`src/rtl/mfp_input_debouncer.sv`:
```
`default_nettype none
// ============================================================================
// Module   : mfp_input_debouncer
// Purpose  : Conditions raw board inputs (16 switches, 5 pushbuttons) for
//            the GPIO slave. Each bit passes through a 2-flop synchroniser.
//            It then passes through a stability counter. The output level
//            changes only after the synchronised input has differed from
//            it for STABLE_CYCLES consecutive clocks. A one-cycle change
//            strobe marks every accepted toggle.
// Option   : `define MFP_DEBOUNCE_STICKY_IRQ_EN adds sticky change flags
//            (write-1-to-clear) and a masked, registered interrupt. When it
//            is not defined, chg_sticky and irq are tied to 0 and
//            chg_clr / irq_mask are ignored.
// Revision : 1.0 - initial release
// ============================================================================
module mfp_input_debouncer #(
  parameter int WIDTH         = 21,
  parameter int STABLE_CYCLES = 500000
) (
  input  logic             HCLK,
  input  logic             HRESETn,
  input  logic [WIDTH-1:0] raw_in,
  output logic [WIDTH-1:0] clean_out,
  output logic [WIDTH-1:0] change,
  input  logic [WIDTH-1:0] chg_clr,
  input  logic [WIDTH-1:0] irq_mask,
  output logic [WIDTH-1:0] chg_sticky,
  output logic             irq
);

  localparam int               CNT_W      = $clog2(STABLE_CYCLES + 1);
  localparam logic [CNT_W-1:0] c_CNT_LAST = CNT_W'(STABLE_CYCLES - 1);

  logic [WIDTH-1:0] r_sync1;
  logic [WIDTH-1:0] r_sync2;
  logic [WIDTH-1:0] r_clean;
  logic [WIDTH-1:0] r_change;
  logic [WIDTH-1:0] w_diff;
  logic [WIDTH-1:0] w_fire;

  // Two-stage synchroniser; no logic between stages so the first flop can settle
  always_ff @(posedge HCLK or negedge HRESETn) begin
    if (!HRESETn) begin
      r_sync1 <= '0;
      r_sync2 <= '0;
    end else begin
      r_sync1 <= raw_in;
      r_sync2 <= r_sync1;
    end
  end

  assign w_diff = r_sync2 ^ r_clean;

  // Per-bit stability counters. A bit fires when it has differed for the full
  // window; any cycle of agreement discards the partial count.
  for (genvar i = 0; i < WIDTH; i++) begin : g_bit
    logic [CNT_W-1:0] r_cnt;

    assign w_fire[i] = w_diff[i] && (r_cnt == c_CNT_LAST);

    // Count consecutive differing cycles; clear on agreement or on acceptance
    always_ff @(posedge HCLK or negedge HRESETn) begin
      if (!HRESETn) begin
        r_cnt <= '0;
      end else if (!w_diff[i] || w_fire[i]) begin
        r_cnt <= '0;
      end else begin
        r_cnt <= r_cnt + CNT_W'(1);
      end
    end
  end

  // Accept new levels and emit a single-cycle strobe on every accepted toggle
  always_ff @(posedge HCLK or negedge HRESETn) begin
    if (!HRESETn) begin
      r_clean  <= '0;
      r_change <= '0;
    end else begin
      r_clean  <= r_clean ^ w_fire;
      r_change <= w_fire;
    end
  end

  assign clean_out = r_clean;
  assign change    = r_change;

`ifdef MFP_DEBOUNCE_STICKY_IRQ_EN
  logic [WIDTH-1:0] r_sticky;
  logic [WIDTH-1:0] w_sticky_nxt;
  logic             r_irq;

  // A new toggle sets its flag even when software clears it on the same edge
  assign w_sticky_nxt = (r_sticky & ~chg_clr) | w_fire;

  // Sticky flags plus interrupt computed from the flags' next value
  always_ff @(posedge HCLK or negedge HRESETn) begin
    if (!HRESETn) begin
      r_sticky <= '0;
      r_irq    <= 1'b0;
    end else begin
      r_sticky <= w_sticky_nxt;
      r_irq    <= |(w_sticky_nxt & irq_mask);
    end
  end

  assign chg_sticky = r_sticky;
  assign irq        = r_irq;
`else
  logic w_unused_ok;

  assign chg_sticky  = '0;
  assign irq         = 1'b0;
  assign w_unused_ok = &{1'b0, chg_clr, irq_mask};
`endif

endmodule
`default_nettype wire

```
`config.mk`:
```
export PLATFORM = ihp-sg13g2
export DESIGN_NAME = mfp_input_debouncer
export DESIGN_NICKNAME = d
export VERILOG_FILES = /design/src/rtl/mfp_input_debouncer.sv
export SDC_FILE = /design/constraint.sdc
export NUM_CORES = 1
export LEC_CHECK = 0
export BUFFER_PORTS_ARGS = -buffer_cell sg13g2_buf_2
export CORE_UTILIZATION = 59
export CTS_BUF_LIST = sg13g2_buf_2 sg13g2_buf_4 sg13g2_buf_8
export CTS_CLUSTER_DIAMETER = 200
export DETAILED_ROUTE_END_ITERATION = 6
export MAX_ROUTING_LAYER = Metal4
export PLACE_DENSITY_LB_ADDON = 0.1
export SLEW_MARGIN = 0
export SYNTH_ARGS = -nofsm -noshare
export SYNTH_HDL_FRONTEND = slang
export SYNTH_SLANG_ARGS = --single-unit
```
`constraint.sdc`:
```
create_clock -name HCLK -period 2.5 [get_ports HCLK]
set_input_delay 0.125 -clock HCLK [delete_from_list [all_inputs] [get_ports HCLK]]
set_output_delay 0.125 -clock HCLK [all_outputs]
set_load 0.01 [all_outputs]
```
==> flow_summary.yaml <==
clock_tree:
  cts_inserted_buffers: 78
  path_clk_slew_ns: 0.03
  cts_tree: "done"
  clockBufferDepth: 3
  cts_root_buffer: "buf_8"
  htree_levels: 4
  postCtsSetupBuffers: 0
  postCtsHoldBufs: 21
  cts_sinks: 483
  post_cts_resized: 0
  clkLatencyLatePin_ns: 0.34
pwr:
  p_per_area_nw_per_um2: 348
  p_leak_nw: 1930
  peakVddDrop_v: 0.00601
placed_design:
  dp_hpwl_mm: 36.7
  portBuffers: 64
  globalplace.congestion: 0.590
  dp.cells: 2247
  place_ws_ns: 0.848
critical_path:
  path_buf_inv: 0
  critPathKind: "reg -> reg"
  cp-end-kind: "flop"
  path_max_fanout: 8
  startpoint_type: "flop"
  critical-path-max-stage-delay_ns: 0.58
  r2r_setup_slack_ns: 0.83
  required_ns: 2.71
  crit_family: "simple AND/OR/NAND/NOR gates"
  cp_cell_sequence: "nand4_1 -> nor4_1 -> nand2_1 -> or3_1 -> a21oi_1"
  critPathSlowestCell: "nor4_1"
  critical_path_arrival_ns: 1.88
sta:
  final-setup-viol-count: 0
  clock_skew_ns: 0.00931
  slew_headroom_pct: 74.7
  clock.fmax_mhz: 597
  period_needed_ns: 1.67
  fin_crit_sh_pct: 67.0
  drv_slew: 0
  worstMarginPinSlew_ns: 0.634
  fanout_violations: 1
  setup_ws_ns: 0.825
  tns_ns: 0
  rsz0062_at_grt: "false"
  final_hold_viol_count: 0
worst_hold_path:
  hold_path_class: "reg -> reg"
final_layout:
  final_util_pct: 61.5
  final_cells: 2350
  layout-drive-gt1-share_pct: 8.17
  final_nets: 2413
  final_common_cell: "dfrbpq_1"
  regArea_sq_um: 23700
  syn_to_final_growth_pct: 2.52
  mostFrequentLayoutCells: "dfrbpq_1 (483), nor2_1 (440), xor2_1 (208)"
  multiInputGateArea_sq_um: 15500
  antennaDiodeCount: 0
  n_fill_cell: 3446
synthesis:
  synth_top_flop_cell: "dfrbpq_1"
  ys_seq_area_share_pct: 55.7
  synthCells: 2330
  syn_area_per_cell_sq_um: 18.2
  synth_top_area_share_pct: 55.7
  ys_warn_count: 1
  yosysUniqueCellTypes: 34
  synth.area.top_cells: "dfrbpq_1 (56%), nor2_1 (7.5%), xor2_1 (7.1%)"
  syn_area_sq_um: 42500
  synth_seq_cells: 483
  synth_area_leader_cell: "dfrbpq_1"
outcome:
  status: "finished, violations left"
  violations: "max-fanout violations"
route:
  wl_metal4_um: 286
  drt-wirelength-per-cell_um: 21.8
  wl_metal3_mm: 21.9
  via_per_inst: 6.02
  wirelength_mm: 51.2
  dr_total_vias: 14150
  highest_layer: "Metal4"
  detail-route-antenna-nets: 0
  first_iter_violations: 597
  drc: 0
  metal2_length_mm: 29.0
  drt_first_pass_iters: 4
job:
  drv_cap: 0
global_route:
  grt_pass1_wl_mm: 88.8
  grt_overflow: 0
  grt.total_usage_pct: 10.2
  grt_max_degree: 17
  grt_pass1_vias: 15127
  antenna_found_initial: 0
die:
  pin_count: 129
  core_area_sq_um: 70900
  die_h_um: 303
  dieArea_sq_um: 92000
  fp-row-count: 70
  start_util_pct: 59.9
  tapCellCount: 0
  fp.dieW_um: 303
stage by stage:
| step | area (sq um) | power [mW] | hold WS, ns |
|---|---|---|---|
| global placement | 41300 | 11.0 | 0.184 |
| CTS | 43600 | 15.3 | 0.190 |
| detailed placement | 41300 | 11.0 | 0.184 |
| global route | 43600 | 15.6 | 0.192 |
| floorplan | 42600 | 10.9 | 0.157 |
| finish | 43600 | 15.2 | 0.191 |
sequential cells by signal (all words and copies together), names as in the netlist:
name / count
g_bit.r_cnt: 399
change: 21
clean_out: 21
r_sync1: 21
r_sync2: 21
per-layer routing:
| metal | vias to the layer above | global-route usage (%) |
|---|---|---|
| Metal4 | 0 | 0 |
| Metal1 | 7833 | - |
| Metal2 | 6240 | 19.0 |
| Metal3 | 77 | 11.5 |
| Metal5 | - | - |
layout make-up:
class / instances / share of cell area [%]
multi-input combinational: 1480 / 35.7
inverter: 67 / 0.837
clock inverter: 1 / 0.0250
timing repair buffer: 216 / 4.36
tie: 22 / 0.367
clock buffer: 81 / 4.39
sequential: 483 / 54.3
logic make-up after synthesis:
group           share of synthesized area, %
simple gates                            22.1
flops                                   55.7
xor+xnor                                13.8
buf+inv                                 7.69
mux                                    0.559
compound gates                         0.167
other cells                           0.0171
path summary, 6_finish.rpt:
| path | start | end | depth (start not counted) |
|---|---|---|---|
| worst min register to register | r_sync1[1]$_DFF_PN0_ | r_sync2[1]$_DFF_PN0_ | 0 |
| min in group asynchronous | HRESETn | g_bit[14].r_cnt[0]$_DFF_PN0_ | 2 |
| max in group asynchronous | HRESETn | g_bit[13].r_cnt[11]$_DFF_PN0_ | 5 |
| worst min-delay path | r_sync1[1]$_DFF_PN0_ | r_sync2[1]$_DFF_PN0_ | 0 |
| worst max register to register | g_bit[8].r_cnt[0]$_DFF_PN0_ | g_bit[8].r_cnt[18]$_DFF_PN0_ | 5 |
| worst max-delay path | g_bit[8].r_cnt[0]$_DFF_PN0_ | g_bit[8].r_cnt[18]$_DFF_PN0_ | 5 |
power breakdown:
group	internal [mW]	switching, mW	total [mW]
Combinational	0.111	0.204	0.315
Clock	2.39	1.84	4.22
Sequential	10.6	0.0652	10.6
cell usage after synthesis, types with 2 or more instances:
cell	number
a21o_1	2
a21oi_1	3
and2_1	19
and3_1	11
and4_1	41
buf_1	164
buf_16	2
buf_2	82
buf_4	36
buf_8	15
dfrbpq_1	483
inv_1	67
mux2_1	12
nand2_1	120
nand2b_1	31
nand3_1	132
nand3b_1	2
nand4_1	102
nor2_1	440
nor2_2	15
nor2b_1	15
nor3_1	29
nor3_2	9
nor4_1	60
nor4_2	10
o21ai_1	2
or2_1	14
or3_1	2
or4_1	4
xnor2_1	195
xor2_1	208
No activity file was read; power rests on OpenSTA's default activity.
